## config.mk

```make
export PLATFORM = asap7
export DESIGN_NAME = spart_receive_flat
export DESIGN_NICKNAME = d
export VERILOG_FILES = /design/src/rtl/spart_receive_if.sv /design/src/rtl/spart_receive.sv /design/src/flat_wrapper.sv
export SDC_FILE = /design/constraint.sdc
export NUM_CORES = 1
export LEC_CHECK = 0
export ABC_AREA = 1
export BUFFER_PORTS_ARGS = -buffer_cell BUFx4_ASAP7_75t_R
export CAP_MARGIN = 20
export CORE_MARGIN = 0.75
export CORE_UTILIZATION = 50
export CORNER = BC
export DETAILED_ROUTE_END_ITERATION = 16
export PLACE_DENSITY = 0.84
export SLEW_MARGIN = 20
export SYNTH_ARGS = -nofsm -noshare
export SYNTH_HDL_FRONTEND = slang
export SYNTH_SLANG_ARGS = --single-unit
```

## constraint.sdc

```tcl
# times in ps, capacitances in fF
create_clock -name clk -period 170 [get_ports clk]
set_input_delay 42.5 -clock clk [delete_from_list [all_inputs] [get_ports clk]]
set_output_delay 42.5 -clock clk [all_outputs]
set_load 2 [all_outputs]
```

## src/rtl/spart_receive_if.sv

```systemverilog
// rtl/spart_receive_if.sv - processor-side register bus of the SPART receiver
interface spart_receive_if #(
    parameter int DATA_BITS = 8
);
    logic                 iocs;
    logic                 iorw;
    logic [1:0]           ioaddr;
    logic [DATA_BITS-1:0] rx_data;
    logic                 rda;
    logic                 framing_err;
    logic                 overrun;

    modport master (
        output iocs, iorw, ioaddr,
        input  rx_data, rda, framing_err, overrun
    );

    modport slave (
        input  iocs, iorw, ioaddr,
        output rx_data, rda, framing_err, overrun
    );
endinterface

```

## src/rtl/spart_receive.sv

```systemverilog
// rtl/spart_receive.sv - SPART receiver: oversampled 8N1 frame recovery with rda/error status
module spart_receive #(
    parameter int OVERSAMPLE = 16,
    parameter int DATA_BITS  = 8
) (
    input  logic           clk,
    input  logic           rst,
    input  logic           brg_en,
    input  logic           rxd,
    spart_receive_if.slave bus
);
    localparam int TW = $clog2(OVERSAMPLE + 1);
    localparam int BW = $clog2(DATA_BITS + 1);

    localparam logic [TW-1:0] TICK_HALF = TW'(OVERSAMPLE / 2);
    localparam logic [TW-1:0] TICK_FULL = TW'(OVERSAMPLE);
    localparam logic [BW-1:0] BIT_LAST  = BW'(DATA_BITS);

    localparam logic [1:0] IDLE  = 2'd0;
    localparam logic [1:0] START = 2'd1;
    localparam logic [1:0] DATA  = 2'd2;
    localparam logic [1:0] STOP  = 2'd3;

    logic                 sync1_q, sync1_d;
    logic                 sync2_q, sync2_d;
    logic                 rxd_prev_q, rxd_prev_d;
    logic [1:0]           state_q, state_d;
    logic [TW-1:0]        tick_q, tick_d;
    logic [BW-1:0]        bit_q, bit_d;
    logic [DATA_BITS-1:0] shift_q, shift_d;
    logic [DATA_BITS-1:0] rx_data_q, rx_data_d;
    logic                 rda_q, rda_d;
    logic                 framing_err_q, framing_err_d;
    logic                 overrun_q, overrun_d;

    logic                 rxd_s;
    logic [TW-1:0]        tick_inc;
    logic [BW-1:0]        bit_inc;
    logic                 data_rd;
    logic                 stat_rd;
    logic                 frame_ok;
    logic                 frame_bad;

    assign rxd_s    = sync2_q;
    assign tick_inc = tick_q + TW'(1);
    assign bit_inc  = bit_q + BW'(1);
    assign data_rd  = bus.iocs & bus.iorw & (bus.ioaddr == 2'd0);
    assign stat_rd  = bus.iocs & bus.iorw & (bus.ioaddr == 2'd1);

    always_comb begin
        sync1_d    = rxd;
        sync2_d    = sync1_q;
        rxd_prev_d = rxd_s;
        state_d    = state_q;
        tick_d     = tick_q;
        bit_d      = bit_q;
        shift_d    = shift_q;
        frame_ok   = 1'b0;
        frame_bad  = 1'b0;

        case (state_q)
            IDLE: begin
                // Edge-only trigger: a line parked low never restarts a frame.
                if (rxd_prev_q && !rxd_s) begin
                    state_d = START;
                    tick_d  = '0;
                end
            end
            START: begin
                if (brg_en) begin
                    tick_d = tick_inc;
                    if (tick_inc == TICK_HALF) begin
                        if (!rxd_s) begin
                            state_d = DATA;
                            tick_d  = '0;
                            bit_d   = '0;
                        end else begin
                            state_d = IDLE;
                        end
                    end
                end
            end
            DATA: begin
                if (brg_en) begin
                    tick_d = tick_inc;
                    if (tick_inc == TICK_FULL) begin
                        tick_d  = '0;
                        shift_d = {rxd_s, shift_q[DATA_BITS-1:1]};
                        bit_d   = bit_inc;
                        if (bit_inc == BIT_LAST) begin
                            state_d = STOP;
                        end
                    end
                end
            end
            STOP: begin
                if (brg_en) begin
                    tick_d = tick_inc;
                    if (tick_inc == TICK_FULL) begin
                        state_d   = IDLE;
                        tick_d    = '0;
                        frame_ok  = rxd_s;
                        frame_bad = !rxd_s;
                    end
                end
            end
            default: state_d = IDLE;
        endcase
    end

    // A completing frame outranks a same-cycle clear; error set outranks status clear.
    always_comb begin
        rx_data_d     = frame_ok ? shift_q : rx_data_q;
        rda_d         = rda_q;
        framing_err_d = framing_err_q;
        overrun_d     = overrun_q;
        if (data_rd)  rda_d = 1'b0;
        if (frame_ok) rda_d = 1'b1;
        if (stat_rd) begin
            framing_err_d = 1'b0;
            overrun_d     = 1'b0;
        end
        if (frame_bad) framing_err_d = 1'b1;
        if (frame_ok && rda_q && !data_rd) overrun_d = 1'b1;
    end

    always_ff @(posedge clk or posedge rst) begin
        if (rst) begin
            sync1_q       <= 1'b1;
            sync2_q       <= 1'b1;
            rxd_prev_q    <= 1'b1;
            state_q       <= IDLE;
            tick_q        <= '0;
            bit_q         <= '0;
            shift_q       <= '0;
            rx_data_q     <= '0;
            rda_q         <= 1'b0;
            framing_err_q <= 1'b0;
            overrun_q     <= 1'b0;
        end else begin
            sync1_q       <= sync1_d;
            sync2_q       <= sync2_d;
            rxd_prev_q    <= rxd_prev_d;
            state_q       <= state_d;
            tick_q        <= tick_d;
            bit_q         <= bit_d;
            shift_q       <= shift_d;
            rx_data_q     <= rx_data_d;
            rda_q         <= rda_d;
            framing_err_q <= framing_err_d;
            overrun_q     <= overrun_d;
        end
    end

    assign bus.rx_data     = rx_data_q;
    assign bus.rda         = rda_q;
    assign bus.framing_err = framing_err_q;
    assign bus.overrun     = overrun_q;
endmodule
```

## src/flat_wrapper.sv

```systemverilog
// flat-port wrapper written by rule: the top's interface ports become plain ports
module spart_receive_flat 
#(
    parameter int OVERSAMPLE = 16,
    parameter int DATA_BITS  = 8
)
  (clk, rst, brg_en, rxd, bus_iocs, bus_iorw, bus_ioaddr, bus_rx_data, bus_rda, bus_framing_err, bus_overrun);
  spart_receive_if #(.DATA_BITS(DATA_BITS)) bus_i ();
  input  logic clk;
  input  logic rst;
  input  logic brg_en;
  input  logic rxd;
  input wire logic [$bits(bus_i.iocs)-1:0] bus_iocs;
  input wire logic [$bits(bus_i.iorw)-1:0] bus_iorw;
  input wire logic [$bits(bus_i.ioaddr)-1:0] bus_ioaddr;
  output wire logic [$bits(bus_i.rx_data)-1:0] bus_rx_data;
  output wire logic [$bits(bus_i.rda)-1:0] bus_rda;
  output wire logic [$bits(bus_i.framing_err)-1:0] bus_framing_err;
  output wire logic [$bits(bus_i.overrun)-1:0] bus_overrun;
  assign bus_i.iocs = bus_iocs;
  assign bus_i.iorw = bus_iorw;
  assign bus_i.ioaddr = bus_ioaddr;
  assign bus_rx_data = bus_i.rx_data;
  assign bus_rda = bus_i.rda;
  assign bus_framing_err = bus_i.framing_err;
  assign bus_overrun = bus_i.overrun;
  spart_receive #(.OVERSAMPLE(OVERSAMPLE), .DATA_BITS(DATA_BITS)) u_core (.clk(clk), .rst(rst), .brg_en(brg_en), .rxd(rxd), .bus(bus_i));
endmodule
```

== Word level (Yosys, flattened, before mapping) ==
Cells that the tools add are included.
Word-level totals
  register bits: 33
  input port bits: 8
  output and inout port bits: 11
  word-level logic and storage cells: 83
Cells by class
  $add $sub $neg: 2
  equal/unequal tests: 17
  muxes and demuxes: 34
  bitwise operators: 3
  reductions and logical operators: 16
Operators with widths (number)
  2-to-1 mux 5 bit: 6
  2-to-1 mux 4 bit: 5
  2-to-1 mux 2 bit: 9
  one-hot mux 5 bit (3 select lines): 1
  != test 2 x 1 -> 1 bit (second input constant): 6
  2-to-1 mux 1 bit: 11
  != test 2 bit (second input constant): 4
  one-hot mux 2 bit (4 select lines): 1
  one-hot mux 4 bit (2 select lines): 1
  AND reduction 8 bit: 1
  nonzero test 2 bit: 4
  AND reduction 3 bit: 2
  AND reduction 6 bit: 1
  adder 5 x 1 -> 5 bit (second input constant): 1
  equality test 5 x 4 -> 1 bit (second input constant): 1
  equality test 5 bit (second input constant): 1
  adder 4 x 1 -> 4 bit (second input constant): 1
  equality test 2 x 1 -> 1 bit (second input constant): 2
  equality test 2 bit (second input constant): 2
  equality test 4 bit (second input constant): 1
  zero test 2 bit: 2
  bitwise AND 1 bit: 3
  logical AND 1 bit: 3
  zero test 1 bit: 2
  OR reduction 2 bit: 1

== Longest topological paths before layout ==
Gate-level depths: netlist of the first run.
  depth in word-level cells: 8
  mapped depth: 8

== Worst setup path after synthesis of the first run ==
OpenSTA, ideal clock, no wires.
  path kind: reg2reg
  start point: register u_core.tick_q[3]
  end point: register u_core.shift_q[5]
  setup time: 14.6 ps
  arrival time: 166.4 ps
  required time: 155.4 ps
  slack: -11.0 ps
  stages on the path, launching flop included: 7
  buffers on the path: 1
  cell sequence: DFFASRHQNx1 NOR2x2 NAND3x2 NOR2x2 NAND2x2 BUFx4f OA21x2
Between the ends
  longest elaborated chain between the ends: 3
Ends and longest elaborated chain
  start, declared: RTL line spart_receive.sv:28  | logic [TW-1:0] tick_q, tick_d;
  start signal, assigned: RTL line spart_receive.sv:145  | tick_q <= tick_d;
  adder 5 x 1 -> 5 bit: RTL line spart_receive.sv:45  | assign tick_inc = tick_q + TW'(1);
  equality test 5 bit: RTL line spart_receive.sv:86  | if (tick_inc == TICK_FULL) begin
  AND reduction 3 bit (no source line)
  end signal, assigned: RTL line spart_receive.sv:147  | shift_q <= shift_d;
  end, declared: RTL line spart_receive.sv:30  | logic [DATA_BITS-1:0] shift_q, shift_d;
No other way between the ends.
A chain may end at the register's enable or synchronous reset.

== Worst setup path in the final report of the first run ==
  start point: register u_core.state_q[0]
  end point: register u_core.state_q[0]
Between the ends
  longest elaborated chain between the ends: 3
Ends and longest elaborated chain
  start, declared: RTL line spart_receive.sv:27  | logic [1:0] state_q, state_d;
  start signal, assigned: RTL line spart_receive.sv:144  | state_q <= state_d;
  equality test 2 bit (tied with other cells): RTL line spart_receive.sv:61  | case (state_q)
  != test 2 x 1 -> 1 bit (no source line) / != test 2 bit (equally long branches)
  AND reduction 8 bit (no source line)
Parallel ways exist; a longest one is shown, timed or not.

==> metrics.txt, run 1 <==
Root Buffer=BUFx2; min-delay worst type=in2reg; FF/Latch Area=12.5 sq um; die height=a little under 9 um; crit path kind=reg2reg; run status=finished, violations left; Hold EP=u_core.sync1_q; first-pass GRT wire length=794 um; drt first-iter violations=35; GPL Wtd Cong=around 0.54; minimum hold slack=5.83 ps; count of pins over their slew limit=0; placed cell count=about 320; Synth Register Bits=33; period utilization=1.03; Post-Place Worst Slack=-4.81 ps; clock skew=3.20 ps; crit-path max FO=6; ANT cells=0; CTS Buf Count=5; IO Count=19; Die X=8.92 um; WHS Path Cells=1; clk buf depth=2; # setup viols final=15; initial core utilization=0.510; core box area=53.9 sq um; # fillers=between 200 and 300; RSZ-0062 raised after global routing=true; TritonCTS clock tree=built; share of post-route cells with drive strength above 1=0.394; Worst Setup End Kind=register; M4 wire length=approximately 30 um; clock sinks=33; final core utilization=0.700; reg2reg path depth=6; WL M2=173 um; Worst Setup Slack, final=-4.59 ps; Synth Instances=190; Non-Filler Instances=343; slowest CP cell=DFFASRHQNx1; vias in the first global route=around 1800; port bufs=18; Worst VDD drop=between 0.009 and 0.01 V; total track usage=0.0794; Most used DFF post-synth=DFFASRHQNx1; Clock Latency Late Sink=between 30 and 40 ps; crit start category=register; Congestion Overflow GR=0; fin crit period=approximately 170 ps; WP data arrival=201 ps; Syn-to-layout area delta=37.3%; DRT antenna net count=0; # DRC=0; Routed M3 length=between 200 and 250 um; DRT Wirelength=about 450 um; Hold Violations, Final=0; DP HPWL=332 um; P per Cell Area=about 40000 nW/um^2; clk slew on worst S/H paths=around 23 ps; worst slew pin tran=between 90 and 100 ps; Worst path max stage delay=around 53 ps; die area=around 80 sq um; DR pass1 iterations=3; via count=approximately 1900; H-Tree Depth=2; Final #Nets=roughly 300; Critical R2R Launch=u_core.state_q[0]; max frequency=about 5700 MHz; routed wire length per instance=about 1.3 um; Seq/Total Area, Yosys=0.455; worst r2r dst=u_core.state_q[0]; largest net degree at the start of global routing=16; Slew headroom=0.696; MaxCap Viol Count=0; Req. time, crit path=just under 200 ps; Mapped Avg Cell Area=approximately 0.14 sq um; leakage power=22.0 nW; most frequent CP cell=OAI21x1; CP cell instances=NAND2x1 -> BUFx3 -> OAI21x1 -> OAI21x1 -> NOR3x1 -> NOR2x1; HP Start=rxd; Post-CTS Hold Fix Bufs=0; combined area of the multi-input logic cells=~13 sq um; r2r setup slk=-5 ps; failing checks=setup timing; Ys Warns=1; synthesized area=about 28 sq um; Synth cell types=27; DR vias/cell=around 5.4; commonest non-fill, non-tap cell in the layout=BUFx3; FFs w/ async S/R, synth=1.00; Cell Rows=27; commonest non-fill, non-tap cells in the layout=BUFx3 (36), DFFASRHQNx1 (33), TIEHIx1 (33), INVx1 (30), NAND2x1 (22)
-- flip-flops by register name, summed over array words and instances, names as in the netlist --
register                cells
u_core.shift_q              8
u_core.tick_q               5
u_core.rxd_prev_d           1
u_core.bus.rx_data          8
u_core.rxd_prev_q           1
u_core.bit_q                4
u_core.state_q              2
u_core.bus.framing_err      1
u_core.bus.rda              1
u_core.sync1_q              1
u_core.bus.overrun          1
-- routing by layer --
layer | part of all wire | GRT usage
M2 | 0.39 | 0.175
M3 | 0.51 | 0.162
M4 | 0.067 | 0.0247
M5 | 0.027 | 0.0259
M6 | 0 | 0
M7 | 0 | 0
-- power breakdown --
group          total, mW  internal, mW  switching (mW)
combinational      0.846         0.404           0.442
clock              0.226         0.126          0.0999
sequential         0.407         0.338          0.0683
-- through the flow --
stage / setup TNS [ps] / instance area, sq um / total power, mW
global placement: -10.7 / 34.5 / 1.15
finish: -41.6 / 37.8 / 1.48
detailed placement: -41.0 / 34.5 / 1.16
CTS: -16.1 / 36.8 / 1.46
floorplan: -105 / 29.0 / 0.984
global route: -190 / 37.8 / 1.53
-- worst max path at each step --
stage	start	endpoint	slack [ps]	cells past startpoint
2_1_floorplan	u_core.tick_q[3]	u_core.shift_q[5]	-10	6
3_3_place_gp	u_core.state_q[1]	u_core.state_q[1]	-3	7
3_5_place_dp	u_core.state_q[1]	u_core.state_q[0]	-5	7
4_1_cts	u_core.state_q[1]	u_core.bit_q[3]	-3	8
5_1_grt	u_core.state_q[1]	u_core.bit_q[3]	-12	8
6_report	u_core.state_q[0]	u_core.state_q[0]	-5	6
-- worst max-delay path, delay by kind of cell (launching register included) --
kind	cells	cell delay, ps
flip-flops	1	53
buffers and inverters	1	17
AO/OA/AOI/OAI	2	45
AND/OR/NAND/NOR	3	47
-- final cells by class --
| cell class | count | share of cell area |
|---|---|---|
| repair buffers | 63 | 0.167 |
| multi-input cells | 117 | 0.354 |
| clock buffers | 8 | 0.0239 |
| flip-flops and latches | 33 | 0.331 |
| well taps | 54 | 0.0417 |
| tie cells | 33 | 0.0382 |
| inverters | 35 | 0.0440 |
-- cells in the mapped netlist, types with 2 or more instances --
master       number  share of area
AND2x2            3         0.0095
AND3x1            2         0.0064
AO21x1            8          0.025
AOI21x1           5          0.021
BUFx6f            3          0.016
DFFASRHQNx1      33           0.45
INVx1            30          0.048
INVx2             3         0.0064
NAND2x1          32           0.10
NAND3x2           3          0.032
NOR2x1           17          0.054
NOR2x2            5          0.026
NOR3x1            2          0.012
OA21x2            8          0.030
OAI21x1          20          0.085
OAI22x1           2          0.011
OR2x2             2         0.0064
XNOR2x2           2          0.012
XOR2x2            2          0.012
-- kinds of logic after synthesis --
logic type	count (synthesis)	synth area share
DFF	33	0.455
buffers and inverters	39	0.0806
other	1	0.00159
xor gates and xnor gates	4	0.0233
AOI/OAI and AO/OA	45	0.181
and+or+nand+nor	68	0.259
-- timing repair --
action                                  in CTS  in global routing
resized for setup                            4                 11
setup buffers                               12                  4
pin swaps                                   18                  8
endpoints found under the setup margin      22                 27
gates cloned                                 1                  0
Power figures use the tool's default switching activity.
==> inputs of run 2 (changes only) <==
--- a/config.mk
+++ b/config.mk
@@ -9,9 +9,12 @@
 export BUFFER_PORTS_ARGS = -buffer_cell BUFx4_ASAP7_75t_R
 export CAP_MARGIN = 20
+export CELL_PAD_IN_SITES_DETAIL_PLACEMENT = 0
+export CELL_PAD_IN_SITES_GLOBAL_PLACEMENT = 2
 export CORE_MARGIN = 0.75
-export CORE_UTILIZATION = 50
+export CORE_UTILIZATION = 37
 export CORNER = BC
 export DETAILED_ROUTE_END_ITERATION = 16
-export PLACE_DENSITY = 0.84
+export HOLD_SLACK_MARGIN = 6.0
+export PLACE_DENSITY = 0.89
 export SLEW_MARGIN = 20
 export SYNTH_ARGS = -nofsm -noshare
==> constraint.sdc (replaced) <==
# times in ps, capacitances in fF
create_clock -name clk -period 170 [get_ports clk]
set_input_delay 42.5 -clock clk [delete_from_list [all_inputs] [get_ports clk]]
set_output_delay 42.5 -clock clk [all_outputs]
set_load 1 [all_outputs]
==> run 2 against run 1 <==
  * Largest power group unchanged
  * First-iteration DRC count shrank 57%
  * Combinational power is 5.3% lower
  * Worst setup slack got worse by 2.4 ps
  * Flip-flop and latch count unchanged
  * Largest cell class unchanged
  * The run still ends with setup timing unresolved
  * Register-to-register slack got worse by 2 ps
  * Critical endpoint unchanged
  * Power fell by 7.1%
  * Die area up 29%
  * Clock-buffer cell count is 3 lower
==> metrics.txt, run 2 (synthesized netlist as in run 1, its figures left out) <==
via count=1798 (-3.6%); clock sinks=33 (unchanged); Int Pwr=0.764 mW (-12%); max frequency=5650 MHz (-1.4%); Final #Nets=293 (-1.0%); initial core utilization=0.383 (-0.127); failing checks=setup timing; TritonCTS clock tree=built; Worst Setup End Kind=register; crit start category=register; DR vias/cell=5.17 (-5.0%); # DRC=0 (unchanged); H-Tree Depth=2 (unchanged); NetSw=0.611 mW (about the same); clk buf depth=2 (unchanged); RSZ-0062 raised after global routing=true; vias in the first global route=1687 (-8.7%); CP startpoint=u_core.state_q[1]; fin crit period=177 ps (+2.41 ps); Congestion Overflow GR=0 (unchanged); Cell Rows=31 (+15%); die height=10.1 um (+14%); DRT Wirelength=435 um (-2.5%); count of pins over their slew limit=0 (unchanged); Worst Setup Slack, final=-7.00 ps (-2.41 ps); ANT cells=0 (unchanged); Syn-to-layout area delta=35.6%; period utilization=1.04 (+0.0142); sequential share of power=0.295 (+0.020); # setup viols final=19 (+4); Gate power share=0.583 (+0.011); worst slew pin tran=73.7 ps (-23.5 ps); DRT antenna net count=0 (unchanged); GPL Wtd Cong=0.539 (-0.13%); minimum hold slack=16.6 ps (+10.8 ps); CTS Buf Count=5 (unchanged); P per Cell Area=36800 nW/um^2 (-5.9%); crit path kind=reg2reg; drt first-iter violations=15 (-57%); commonest non-fill, non-tap cells in the layout=BUFx3 (33), DFFASRHQNx1 (33), TIEHIx1 (33), INVx1 (30), NAND2x1 (23); run status=finished, violations left; Req. time, crit path=198 ps (+2 ps); Die X=10.1 um (+14%); Critical R2R Launch=u_core.state_q[1]; clock skew=3.72 ps (+0.523 ps); min-delay worst type=in2reg; DP HPWL=340 um (+2.4%); DR pass1 iterations=2 (-1); core box area=71.9 sq um (+33%); first-pass GRT wire length=768 um (-3.3%); routed wire length per instance=1.25 um (-3.9%); die area=102 sq um (+29%); Worst VDD drop=0.00718 V (-28%); clk slew on worst S/H paths=26 ps (+3 ps); Root Buffer=BUFx2; Hold Violations, Final=0 (unchanged); setup TNS=-59.7 ps (-18.1 ps); Clock power frac=0.122 (-0.031); port bufs=18 (unchanged); MaxCap Viol Count=0 (unchanged); total track usage=0.0593 (-0.0200); Slew headroom=0.770 (+0.0735); sw frac=0.444 (+0.0315); WP data arrival=205 ps (+5 ps); HP Start=rxd; crit-path max FO=6 (unchanged); Clock Latency Late Sink=39 ps (about the same); share of post-route cells with drive strength above 1=0.385 (-0.00985); largest net degree at the start of global routing=16 (unchanged); leakage power=21.1 nW (-3.7%); IO Count=19 (unchanged)
## run 2: stage by stage
step	power, mW	std cells	cell area (sq um)	setup WS (ps)	utilization
6_report	1.37	348	37.3	-7.00	0.519
4_1_cts	1.37	344	36.9	-5.98	0.513
2_1_floorplan	0.976	222	29.0	-10.2	-
3_3_place_gp	1.17	329	35.1	-2.91	0.489
5_1_grt	1.43	348	37.3	-13.6	0.519
3_5_place_dp	1.18	329	35.1	-5.43	0.489
## run 2: routing by layer
metal,up-vias,global-route usage,routed length [um]
M3,54,0.115,220
M2,993,0.137,176
M4,11,0.0219,28
M7,-,0,0
M6,0,0,0
M1,740,-,-
M5,0,0.0169,9
## run 2: path summary, 6_finish.rpt
path | to | slack [ps] | depth (start not counted)
min in group asynchronous | u_core.bit_q[3] | 20 | 2
worst min-delay path | u_core.sync1_q | 17 | 2
worst max-delay path | u_core.state_q[0] | -7 | 6
worst max register to register | u_core.state_q[0] | -7 | 6
worst min register to register | u_core.rxd_prev_d | 31 | 1
max in group asynchronous | u_core.shift_q[7] | 98 | 3
## run 2: power groups by stage
| stage | Combinational [mW] | Sequential [mW] | Clock [mW] |
|---|---|---|---|
| final | 0.801 | 0.405 | 0.168 |
| after global routing | 0.839 | 0.410 | 0.180 |
| after floorplan | 0.565 | 0.411 | 0 |
| after CTS | 0.786 | 0.407 | 0.172 |
| after detailed placement | 0.760 | 0.416 | 0 |
| after global placement | 0.755 | 0.415 | 0 |
## run 2: area by class of cell
type | count | area [sq um]
clock buffer | 5 | 0.365
clock inverter | 3 | 0.262
fill | 382 | 34.6
inverter | 35 | 1.66
multi-input combinational | 117 | 13.3
sequential | 33 | 12.5
tap | 62 | 1.81
tie | 33 | 1.44
timing repair buffer | 60 | 5.93
## run 2: critical path, cell delays in order (launching register included)
cell,delay [ps]
DFFASRHQNx1,57
NAND2x1,16
NAND2x1,16
OAI21x1,22
OAI21x1,27
NOR3x1,19
NOR2x1,10
## run 2: timing repair
item | CTS | global route
gates cloned | 1 | 0
gates resized for setup | 10 | 1
pin swaps | 15 | 8
setup buffers | 5 | 4
hold buffers | 1 | 0
setup endpoints to repair | 22 | 27
endpoints found under the hold margin | 1 | 0
==> inputs of run 3 (changes only) <==
Settings changed: PLACE_DENSITY 0.89 to default, PLACE_DENSITY_LB_ADDON from default to 0.2.
==> run 3 against run 2 <==
  * The flow still finishes with violations (setup timing)
  * Cell area increased by 0.12%
  * Combinational power decreased by 4.4%
  * Clock power increased by 7%
  * Final cell count decreased by 0.86%
  * Largest cell class unchanged
  * Highest routed layer unchanged
  * Fmax increased by 0.11%
  * Via count decreased by 2.0%
  * Register-to-register slack about the same
  * Wire length increased by 0.92%
  * Non-clock buffer count decreased by 4
  * Critical path depth increased by 3
==> metrics.txt, run 3 (synthesized netlist as in run 1, its figures left out) <==
run status=finished, violations left; failing checks=setup timing; Clock Latency Late Sink=38 ps (about the same); Congestion Overflow GR=0 (unchanged); Post-DP Area=34.9 sq um (-0.50%); CTS Buf Count=5 (unchanged); die area=102 sq um (unchanged); Cell Rows=31 (unchanged); DP HPWL=352 um (+3.8%); H-Tree Depth=2 (unchanged); Syn-to-layout area delta=35.8%; WHS Path Cells=2 (unchanged); core box area=71.9 sq um (unchanged); # setup viols final=16 (-3); DR vias/cell=5.11 (-1.2%); die height=10.1 um (unchanged); crit-path max FO=9 (+3); post-route cell area=37.4 sq um (+0.12%); Most Crowded Layer GR=M2; min-delay worst type=in2reg; WP data arrival=202 ps (-3 ps); total track usage=0.0606 (+0.00128); DR pass1 iterations=2 (unchanged); leakage power=21.4 nW (+1.1%); crit path kind=reg2reg; M3 Track Usage GR=0.119 (+0.00405); DRT antenna net count=0 (unchanged); first-pass GRT wire length=782 um (+1.8%); port bufs=18 (unchanged); routed wire length per instance=1.27 um (+1.8%); clock skew=3.94 ps (+0.220 ps); RSZ-0062 raised after global routing=true; worst slew pin tran=95.9 ps (+22.2 ps); GPL Wtd Cong=0.535 (-0.83%); ANT cells=0 (unchanged); count of pins over their slew limit=0 (unchanged); placed cell count=327 (-0.61%); drt first-iter violations=17 (+2); reg2reg path depth=9 (+3); TritonCTS clock tree=built; commonest non-fill, non-tap cells in the layout=DFFASRHQNx1 (33), TIEHIx1 (33), INVx1 (30), BUFx3 (26), NAND2x1 (23); Req. time, crit path=195 ps (-3 ps); DRT Wirelength=439 um (+0.92%); Non-Filler Instances=345 (-0.86%); initial core utilization=0.383 (unchanged); clock sinks=33 (unchanged); Slew headroom=0.700 (-0.0693); period utilization=1.04 (-0.00114); IO Count=19 (unchanged); setup TNS=-41.2 ps (+18.5 ps); GR Util M2=0.140 (+0.00328); GR Util M4=0.0195 (-0.00243); final core utilization=0.520 (+0.000609); WL M2=183 um (+4.0%); max frequency=5660 MHz (+0.11%); # DRC=0 (unchanged); Routed M3 length=217 um (-1.4%); Die X=10.1 um (unchanged); Hold Violations, Final=0 (unchanged); via count=1762 (-2.0%); share of post-route cells with drive strength above 1=0.378 (-0.00652); Final #Nets=290 (-1.0%); Worst Setup End Kind=register; crit start category=register; # fillers=421 (+10%); largest net degree at the start of global routing=15 (-1); clk buf depth=2 (unchanged); fin crit period=177 ps (-0.194 ps); P per Cell Area=36100 nW/um^2 (-2.0%); vias in the first global route=1741 (+3.2%); Worst Setup Slack, final=-6.81 ps (+0.194 ps); Worst VDD drop=0.00674 V (-6.2%); MaxCap Viol Count=0 (unchanged); Root Buffer=BUFx2; M4 wire length=29 um (+3.6%); clk slew on worst S/H paths=26 ps (about the same)
[run 3: worst paths after layout]
path	start	endpoint	slack [ps]
hold / removal	rxd	u_core.sync1_q	18
setup / recovery	u_core.state_q[0]	u_core.bit_q[1]	-7
hold reg to reg	u_core.sync1_q	u_core.rxd_prev_d	32
min in group asynchronous	rst	u_core.state_q[1]	25
setup reg to reg	u_core.state_q[0]	u_core.bit_q[1]	-7
max in group asynchronous	rst	u_core.bus.rx_data[4]	88
[run 3: timing repair]
| item | 4_1_cts | 5_1_grt |
|---|---|---|
| endpoints found under the hold margin | 1 | 0 |
| setup endpoints to repair | 23 | 28 |
| hold buffers | 1 | 0 |
| resized for setup | 10 | 1 |
| setup buffers | 5 | 4 |
| cloned | 1 | 0 |
| pin swaps | 13 | 6 |
[run 3: per-stage QoR]
stage / power (mW) / hold slack (ps) / worst slack [ps]
2_1_floorplan: 0.976 / 30.8 / -10.2
3_3_place_gp: 1.14 / 31.5 / -2.54
3_5_place_dp: 1.14 / 31.4 / -4.19
5_1_grt: 1.41 / 14.7 / -14.0
4_1_cts: 1.35 / 16.1 / -7.40
6_report: 1.35 / 17.6 / -6.81
[run 3: area by class of cell]
type / instances / area [sq um] / area share
repair buffers: 56 / 5.76 / 0.154
clock buffers: 6 / 0.539 / 0.0144
multi-input cells: 118 / 13.5 / 0.361
inverters: 35 / 1.66 / 0.0445
clock inverters: 2 / 0.160 / 0.00429
tie cells: 33 / 1.44 / 0.0386
well taps: 62 / 1.81 / 0.0484
flip-flops and latches: 33 / 12.5 / 0.335
[run 3: per-layer routing]
metal,up-vias,share of wire
M5,0,0.018
M1,735,-
M6,0,0
M3,50,0.49
M4,9,0.066
M2,968,0.42
M7,-,0
[run 3: worst max-delay path, stage by stage (launching register included)]
cell and delay (ps):
DFFASRHQNx1 51, BUFx6f 20, INVx5 6, NOR2x2 7
BUFx6f 18, OAI21x1 12, INVx3 13, NOR2x2 14
NAND2x1 9, NAND2x1 10
[run 3: report_power, final]
group	total [mW]	leakage [nW]	switching, mW	internal (mW)
sequential	0.402	3.63	0.0639	0.338
clock	0.180	0.484	0.107	0.0731
combinational	0.766	17.3	0.420	0.346
total	1.35	21.4	0.591	0.757
